[config.mk]
export PLATFORM = ihp-sg13g2
export DESIGN_NAME = dsp_stim_driver_flat
export DESIGN_NICKNAME = d
export VERILOG_FILES = /design/src/rtl/dsp_stim_driver_if.sv /design/src/rtl/dsp_stim_driver.sv /design/src/flat_wrapper.sv
export SDC_FILE = /design/constraint.sdc
export NUM_CORES = 2
export LEC_CHECK = 0
export ABC_AREA = 1
export BUFFER_PORTS_ARGS = -buffer_cell sg13g2_buf_2
export CAP_MARGIN = 20
export CELL_PAD_IN_SITES_DETAIL_PLACEMENT = 1
export CELL_PAD_IN_SITES_GLOBAL_PLACEMENT = 1
export CORE_MARGIN = 20
export CORE_UTILIZATION = 30
export CTS_CLUSTER_SIZE = 4
export DETAILED_ROUTE_END_ITERATION = 16
export PLACE_DENSITY_LB_ADDON = 0.1
export SKIP_CTS_REPAIR_TIMING = 1
export SYNTH_ARGS = -nofsm -noshare
export SYNTH_HDL_FRONTEND = slang
export SYNTH_SLANG_ARGS = --single-unit
[constraint.sdc]
create_clock -name clock -period 6.3 [get_ports clock]
set_input_delay 0.63 -clock clock [delete_from_list [all_inputs] [get_ports clock]]
set_output_delay 0.63 -clock clock [all_outputs]
set_load 0.01 [all_outputs]
[src/rtl/dsp_stim_driver_if.sv]
// -----------------------------------------------------------------------------
// dsp_stim_driver_if
// Operand/expectation bus between the stimulus driver and a DSP primitive
// wrapper (and whatever checker compares y against exp).
//   a, b      operands offered to the DUT wrapper
//   valid     a/b are valid this cycle
//   ready     DUT wrapper accepts a/b this cycle
//   exp       expected DUT result, latency-matched to the DUT pipeline
//   exp_valid exp is valid this cycle
// Modports: master = stimulus driver, slave = DUT wrapper / checker side.
// -----------------------------------------------------------------------------
interface dsp_stim_driver_if #(
  parameter int unsigned width = 32
);
  logic [width-1:0] a;
  logic [width-1:0] b;
  logic             valid;
  logic             ready;
  logic [width-1:0] exp;
  logic             exp_valid;

  modport master (
    output a, b, valid, exp, exp_valid,
    input  ready
  );

  modport slave (
    input  a, b, valid, exp, exp_valid,
    output ready
  );
endinterface

[src/rtl/dsp_stim_driver.sv]
// -----------------------------------------------------------------------------
// dsp_stim_driver
// Generates a reproducible stream of operand pairs from two 32-bit Galois
// LFSRs for a dsp_* primitive under test, and emits the expected result
// delayed by the DUT latency so a checker can compare y against exp on every
// exp_valid.
//
// Parameters:
//   width   operand/result width (1..32)
//   lat     DUT latency, operand acceptance to y (1..8)
//   seed_a  LFSR A start value (nonzero)
//   seed_b  LFSR B start value (nonzero)
//
// Ports:
//   clock        system clock, posedge
//   reset        synchronous, active-high
//   start        one-cycle run request, honoured only in IDLE
//   op           0 add, 1 sub, 2 mul, 3 and, 4 or, 5 xor, 6 nor, 7 reserved
//   num_vectors  vectors to issue, latched with start
//   bus          dsp_stim_driver_if master: a, b, valid, ready, exp, exp_valid
//   busy         run in progress (RUN or DRAIN)
//   done         one-cycle pulse at the end of a run
//
// Build option: define STIM_CORNER_EN to issue four corner vectors
// (0,0), (all-ones,1), (MSB-only,MSB-only), (all-ones,all-ones) at the head
// of every run before the LFSR stream. Corners count toward num_vectors and
// do not advance the LFSRs.
// -----------------------------------------------------------------------------
module dsp_stim_driver #(
  parameter int unsigned width  = 32,
  parameter int unsigned lat    = 1,
  parameter logic [31:0] seed_a = 32'h0000_0001,
  parameter logic [31:0] seed_b = 32'hDEAD_BEEF
) (
  input  logic                clock,
  input  logic                reset,
  input  logic                start,
  input  logic [2:0]          op,
  input  logic [31:0]         num_vectors,
  dsp_stim_driver_if.master   bus,
  output logic                busy,
  output logic                done
);

  localparam logic [31:0] tap_mask = 32'h8020_0003;

  typedef enum logic [1:0] {IDLE, RUN, DRAIN, DONE} state_t;

  typedef enum logic [2:0] {
    OP_ADD  = 3'd0,
    OP_SUB  = 3'd1,
    OP_MUL  = 3'd2,
    OP_AND  = 3'd3,
    OP_OR   = 3'd4,
    OP_XOR  = 3'd5,
    OP_NOR  = 3'd6,
    OP_RSVD = 3'd7
  } op_t;

  function automatic logic [31:0] lfsr_step(input logic [31:0] s);
    return s[0] ? ((s >> 1) ^ tap_mask) : (s >> 1);
  endfunction

  state_t           state;
  op_t              op_q;
  logic [31:0]      lfsr_a;
  logic [31:0]      lfsr_b;
  logic [31:0]      count;
  logic             valid_q;

  logic [width-1:0] cur_a;
  logic [width-1:0] cur_b;
  logic [width-1:0] exp_now;
  logic             hs;
  logic             start_ok;
  logic             advance_lfsr;

  // Delay line modelling the DUT pipeline: stage lat-1 is the output.
  logic [lat-1:0]   dl_valid;
  logic [width-1:0] dl_data [lat];

  assign hs       = valid_q & bus.ready;
  assign start_ok = start && (op != OP_RSVD);

`ifdef STIM_CORNER_EN
  localparam logic [width-1:0] one_v    = width'(1);
  localparam logic [width-1:0] msb_only = one_v << (width - 1);

  // 0..3 = corner vector being offered, 4 = corners exhausted.
  logic [2:0] corner_idx;
  logic       in_corner;

  assign in_corner    = (corner_idx != 3'd4);
  assign advance_lfsr = ~in_corner;

  always_ff @(posedge clock) begin
    if (reset) begin
      corner_idx <= 3'd0;
    end else if (state == IDLE && start_ok) begin
      corner_idx <= 3'd0;
    end else if (state == RUN && hs && in_corner) begin
      corner_idx <= corner_idx + 3'd1;
    end
  end
`else
  assign advance_lfsr = 1'b1;
`endif

  // Operand source: corner table while it lasts, LFSRs otherwise.
  always_comb begin
    cur_a = lfsr_a[width-1:0];
    cur_b = lfsr_b[width-1:0];
`ifdef STIM_CORNER_EN
    if (in_corner) begin
      case (corner_idx[1:0])
        2'd0:    begin cur_a = '0;       cur_b = '0;       end
        2'd1:    begin cur_a = '1;       cur_b = one_v;    end
        2'd2:    begin cur_a = msb_only; cur_b = msb_only; end
        default: begin cur_a = '1;       cur_b = '1;       end
      endcase
    end
`endif
  end

  // Reference result, truncated to width by the assignment context.
  always_comb begin
    // NOTE: default assignment first so every path drives exp_now; a missing
    // branch would otherwise infer a latch.
    exp_now = '0;
    case (op_q)
      OP_ADD:  exp_now = cur_a + cur_b;
      OP_SUB:  exp_now = cur_a - cur_b;
      OP_MUL:  exp_now = cur_a * cur_b;
      OP_AND:  exp_now = cur_a & cur_b;
      OP_OR:   exp_now = cur_a | cur_b;
      OP_XOR:  exp_now = cur_a ^ cur_b;
      OP_NOR:  exp_now = ~(cur_a | cur_b);
      default: exp_now = '0;
    endcase
  end

  // Free-running delay line: shifts every cycle, bubble when no handshake.
  always_ff @(posedge clock) begin
    if (reset) begin
      dl_valid <= '0;
      // NOTE: this storage is cleared on reset on purpose: exp must read zero
      // after reset and a stale entry would hold DRAIN open.
      for (int i = 0; i < int'(lat); i++) dl_data[i] <= '0;
    end else begin
      for (int i = int'(lat) - 1; i > 0; i--) begin
        dl_valid[i] <= dl_valid[i-1];
        dl_data[i]  <= dl_data[i-1];
      end
      dl_valid[0] <= hs;
      dl_data[0]  <= hs ? exp_now : '0;
    end
  end

  // Run control FSM with registered valid/busy/done.
  always_ff @(posedge clock) begin
    if (reset) begin
      // NOTE: non-blocking assignments throughout sequential logic so every
      // flop samples pre-edge values regardless of statement order.
      state   <= IDLE;
      op_q    <= OP_ADD;
      lfsr_a  <= seed_a;
      lfsr_b  <= seed_b;
      count   <= '0;
      valid_q <= 1'b0;
      busy    <= 1'b0;
      done    <= 1'b0;
    end else begin
      done <= 1'b0;
      case (state)
        IDLE: begin
          if (start_ok) begin
            // Reload seeds so every run replays the same sequence.
            lfsr_a <= seed_a;
            lfsr_b <= seed_b;
            op_q   <= op_t'(op);
            if (num_vectors == 32'd0) begin
              state <= DONE;
              done  <= 1'b1;
            end else begin
              count   <= num_vectors;
              state   <= RUN;
              valid_q <= 1'b1;
              busy    <= 1'b1;
            end
          end
        end

        RUN: begin
          if (hs) begin
            count <= count - 32'd1;
            if (advance_lfsr) begin
              lfsr_a <= lfsr_step(lfsr_a);
              lfsr_b <= lfsr_step(lfsr_b);
            end
            if (count == 32'd1) begin
              state   <= DRAIN;
              valid_q <= 1'b0;
            end
          end
        end

        DRAIN: begin
          if (dl_valid == '0) begin
            state <= DONE;
            busy  <= 1'b0;
            done  <= 1'b1;
          end
        end

        DONE:    state <= IDLE;
        default: state <= IDLE;
      endcase
    end
  end

  assign bus.valid     = valid_q;
  assign bus.a         = valid_q ? cur_a : '0;
  assign bus.b         = valid_q ? cur_b : '0;
  assign bus.exp       = dl_data[lat-1];
  assign bus.exp_valid = dl_valid[lat-1];

endmodule

[src/flat_wrapper.sv]
// flat-port wrapper written by rule: the top's interface ports become plain ports
module dsp_stim_driver_flat 
#(
  parameter int unsigned width  = 32,
  parameter int unsigned lat    = 1,
  parameter logic [31:0] seed_a = 32'h0000_0001,
  parameter logic [31:0] seed_b = 32'hDEAD_BEEF
)
  (clock, reset, start, op, num_vectors, busy, done, bus_a, bus_b, bus_valid, bus_exp, bus_exp_valid, bus_ready);
  dsp_stim_driver_if #(.width(width)) bus_i ();
  input  logic clock;
  input  logic reset;
  input  logic start;
  input  logic [2:0] op;
  input  logic [31:0] num_vectors;
  output logic busy;
  output logic done;
  output wire logic [$bits(bus_i.a)-1:0] bus_a;
  output wire logic [$bits(bus_i.b)-1:0] bus_b;
  output wire logic [$bits(bus_i.valid)-1:0] bus_valid;
  output wire logic [$bits(bus_i.exp)-1:0] bus_exp;
  output wire logic [$bits(bus_i.exp_valid)-1:0] bus_exp_valid;
  input wire logic [$bits(bus_i.ready)-1:0] bus_ready;
  assign bus_a = bus_i.a;
  assign bus_b = bus_i.b;
  assign bus_valid = bus_i.valid;
  assign bus_exp = bus_i.exp;
  assign bus_exp_valid = bus_i.exp_valid;
  assign bus_i.ready = bus_ready;
  dsp_stim_driver #(.width(width), .lat(lat), .seed_a(seed_a), .seed_b(seed_b)) u_core (.clock(clock), .reset(reset), .start(start), .op(op), .num_vectors(num_vectors), .bus(bus_i), .busy(busy), .done(done));
endmodule
Yosys cells after proc, flatten, opt, wreduce, memory -nomap -nowiden

Memories as Yosys holds them, arrays and structs flattened.
Index checks and enable logic that the tools add are counted.

$mul: 1
Eq/ne operators: 16
Add/sub/neg operators: 3
Muxes and demuxes: 38
Bitwise gates (word level): 7
Reduce and logical (&&, ||, !) cells: 13

Operators with widths:

| operator              | count |
|---|---|
| $mux 32               | 13 |
| $pmux 32 s7           | 1 |
| $pmux 32 s2           | 3 |
| $add 32x32->32        | 1 |
| $and 32x32->32        | 1 |
| $eq 32x1->1 const B   | 1 |
| $logic_not 32->1      | 1 |
| $mul 32x32->32        | 1 |
| $not 32->32           | 1 |
| $or 32x32->32         | 1 |
| $reduce_or 32->1      | 1 |
| $sub 32x1->32 const B | 1 |
| $sub 32x32->32        | 1 |
| $xor 32x32->32        | 1 |
| $mux 1                | 12 |
| $reduce_and 4->1      | 3 |
| $mux 2                | 5 |
| $eq 3x3->1 const B    | 3 |
| $not 3->4             | 2 |
| $pmux 2 s4            | 1 |
| $eq 3x2->1 const B    | 2 |
| $ne 2x1->1 const B    | 3 |
| $pmux 1 s2            | 3 |
| $reduce_and 5->1      | 1 |
| other kinds (12)      | 15 |

Input port bits: 39
Memories: 1
RAM bits: 32
Flip-flop bits (word level): 105
Word-level logic and storage cells: 88

Memory list:

| memory         | depth | width | read ports | clocked after Yosys merged registers in | wr ports | line                  | source |
|---|---|---|---|---|---|---|---|
| u_core.dl_data | 1     | 32    | 1          | 0                                       | 1        | dsp_stim_driver.sv:80 | `logic [width-1:0] dl_data [lat];` |

Depth between registers and ports, before layout

Depth after elaboration: 5
Gate-level depth with buffers: 58

Worst setup path before layout

Ideal clock, no wire load.

Path kind: flip-flop to flip-flop
Start: register u_core.lfsr_a[6], in the netlist u_core.cur_a[6]
End: memory u_core.dl_data[0][30]
Setup time: 0.120 ns
Cell stages (with the launch flop): 38
Arrival time: 3.901 ns
Required time: 6.180 ns
Slack: 2.279 ns
Cells stage by stage: dfrbpq_1 buf_16 buf_16 buf_2 nand2_1 xor2_1 xnor2_1 xor2_1 a21oi_1 xnor2_1 xnor2_1 xor2_1 xnor2_1 xor2_1 xor2_1 xor2_1 xor2_1 xnor2_1 (+2 left out) xor2_1 nand3_1 nand2_2 nand3_1 buf_4 nand2_2 nand3_1 nand2_2 nand3_1 nand2_2 nand3_1 nand2_2 nand2_2 nor2_2 nor2_2 xnor2_1 nand2_2 a21oi_2

Word-level cells in the longest chain between the ends: 4
Elaborated cells between the ends (all ways): 6
Those cells by class: add/sub: 2; mul: 1; mux: 3

Ends and longest elaborated chain:

| element                                | line                   | source |
|---|---|---|
| start: declaration                     | dsp_stim_driver.sv:66  | `logic [31:0] lfsr_a;` |
| start signal: assignment               | dsp_stim_driver.sv:197 | `lfsr_a <= lfsr_step(lfsr_a);` |
| $mul 32x32->32 (tied with other cells) | dsp_stim_driver.sv:133 | `OP_MUL: exp_now = cur_a * cur_b;` |
| $pmux 32 s7 *                          | dsp_stim_driver.sv:130 | `case (op_q)` |
| $mux 32 *                              | dsp_stim_driver.sv:155 | `dl_data[0] <= hs ? exp_now : '0;` |
| $mux 32 (no source line) *             | --                     |  |
| end: declaration                       | dsp_stim_driver.sv:80  |  |

Every way passes the cells marked *; elsewhere a longest branch is shown, timed or not.

Worst setup path after layout

Start: register u_core.lfsr_a[8], in the netlist u_core.cur_a[8]
End: memory u_core.dl_data[0][30]

Same word-level chain as after synthesis.

==> metrics.cfg <==
[finish]
layout_common_cells = nand2_1 (1048), inv_1 (621), xnor2_1 (463)
fillers = 13761
multi_input_area_mm2 = 0.0388
ff_latch_area_mm2 = 0.00671
layout-drive-gt1-share_pct = 6.54
fin_nets = 5356
syn2layout_area_growth_pct = 6.11
layout_commonest_cell = nand2_1
n_antenna_cell = 0

[synthesis]
yosysWarningCount = 1
ys_seq_area_share_pct = 12.8
synth_compound_area_share_pct = 14.0
ys_seq_elements = 137
synth_cell_types = 35
syn_area_per_cell_um2 = 10.5
synth_ff_type = dfrbpq_1
syn_inst = 5002
synth_comb_area_leader = simple AND/OR/NAND/NOR gates
synth_simple_gate_area_share_pct = 35.8
synth_xor_area_share_pct = 24.4
synth.mux.area_fraction_pct = 0
synth_area_mm2 = 0.0523

[placement]
place.detailed.hpwl_um = 138000
numPortBuffers = 138
gp_congestion = 0.533

[timing]
fmax_mhz = 190
slew_headroom_pct = 70.9
worstMarginPinSlew_ps = 730
fanout_violations = 1
skew_ps = 12.6
post-route-min-period_ps = 5250
tns_ps = 0
hold_viol_final = 0
rsz0062_at_grt = false
finalCritPeriodShare_pct = 83.3
setup_violations = 0
maxSlewViolCount = 0

[clock_tree]
cts-buffers-inserted = 49
insertion_delay_ps = 310
clock_tree.buffer_depth = 3
cts.htree.levels = 5
numClockSinks = 137
clockRootBuffer = buf_16
cts_tree = built
clk_pin_slew_ps = 20

[die]
n_tap_cell = 0
num_rows = 109
io_pins = 139
initial_core_util_pct = 30.5
dieArea_mm2 = 0.209
die_y_um = 458
die_x_um = 458
fp.coreArea_mm2 = 0.172

[grt]
grt_max_degree = 17
antenna_found_initial = 2
grt_pass1_wl_um = 234000
track_usage_pct = 9.82
metal4_usage_pct = 0.0179
top_usage_layer = Metal2
globalRoute.totalOverflow = 0
grt_pass1_vias = 31912
use_metal2_pct = 22.4
metal3_usage_pct = 17.3

[run_status]
violations = max-fanout violations
outcome = complete, but fails checks

[critical_path]
worstPathRequired_ps = 6480
worstSetupEndpointType = flip-flop
cp_top_family = simple AND/OR/NAND/NOR gates
crit_arrival_ps = 5430
cp_slowest_cell = dfrbpq_1
critPathLaunchType = flip-flop
max_stage_delay_ps = 400
cp_max_fo = 8
crit_top_cell = nand2_2
setup.worst_path.class = reg2reg
crit_buf_inv = 1

[detailed_routing]
ant_nets = 0
wl_um = 160000
drtIter0Drc = 1098
drc = 0
dr.pass1.iters = 4
vias_per_cell = 5.64
vias = 30047
routedWlPerCell_um = 30.1

[worst_hold_path]
hold_path_class = reg2reg

[job]
cap_violations = 0

==> through the flow <==
stage	worst slack, ps	hold WS [ps]	std cells	utilization, %	area [µm²]
floorplan	2280	276	5138	-	53300
global placement	993	300	5266	31.0	53300
detailed placement	886	299	5266	31.0	53300
CTS	889	305	5324	32.3	55500
global route	303	320	5324	32.3	55500
finish	1050	309	5324	32.3	55500
==> metal layers <==
layer   wire length (µm)  share of wire [%]
Metal3             76000                 47
Metal4              2290                1.4
Metal5                21              0.013
Metal2             81800                 51
==> synth_stat cells (20+ instances only) <==
library cell,instances,area share (%)
xor2_1,416,12
a221oi_1,28,0.78
dfrbpq_1,137,13
and2_1,78,1.4
nand2_1,1048,15
nand3b_1,20,0.49
nand3_1,260,4.5
a22oi_1,45,0.93
o21ai_1,187,3.2
buf_8,30,1.4
buf_2,37,0.64
a21o_1,64,1.6
inv_1,612,6.4
nand2b_1,159,2.8
nor2_1,454,6.3
a21oi_1,417,7.2
xnor2_1,463,13
nor2b_1,113,2.0
buf_4,22,0.61
nand2_2,99,2.1
buf_1,184,2.6
==> final cells by class <==
class	instances	share of cell area [%]
clock buffer	49	4.00
clock inverter	9	0.0882
inverter	629	6.24
multi-input combinational	3948	69.9
sequential	137	12.1
tie	137	1.79
timing repair buffer	415	5.89
==> sequential cells by signal, indices dropped and copies added (netlist names) <==
name                  flops
u_core.cur_a             32
u_core.done               1
u_core.state              2
u_core.cur_b             32
u_core.bus.valid          1
u_core.dl_data           32
u_core.busy               1
u_core.op_q               3
u_core.bus.exp_valid      1
u_core.count             32
==> cells by family after synthesis <==
group | Yosys count
compound gates | 749
xor+xnor | 879
buf+inv | 916
flops | 137
other cells | 1
simple gates | 2320
==> worst paths after layout <==
| path | start | end | slack (ps) | cells past startpoint |
|---|---|---|---|---|
| min reg2reg | u_core.count[19]$_SDFFE_PP0P_ | u_core.count[19]$_SDFFE_PP0P_ | 310 | 2 |
| max reg2reg | u_core.cur_a[8]$_SDFFE_PP0P_ | u_core.dl_data[0][30]$_SDFF_PP0_ | 1050 | 45 |
| max | u_core.cur_a[8]$_SDFFE_PP0P_ | u_core.dl_data[0][30]$_SDFF_PP0_ | 1050 | 45 |
| min | u_core.count[19]$_SDFFE_PP0P_ | u_core.count[19]$_SDFFE_PP0P_ | 310 | 2 |
==> worst reg2reg max path: cells and delay by family (launching register included) <==
| family | cells | stage delay (ps) |
|---|---|---|
| AND/OR/NAND/NOR | 37 | 3520 |
| XOR/XNOR | 6 | 850 |
| flip-flops | 1 | 400 |
| buffers and inverters | 1 | 280 |
| AO/OA/AOI/OAI | 1 | 80 |
Power is left out: the tool's default activity adds up to more than one toggle a clock period on the data nets, which glitch-free logic cannot reach.
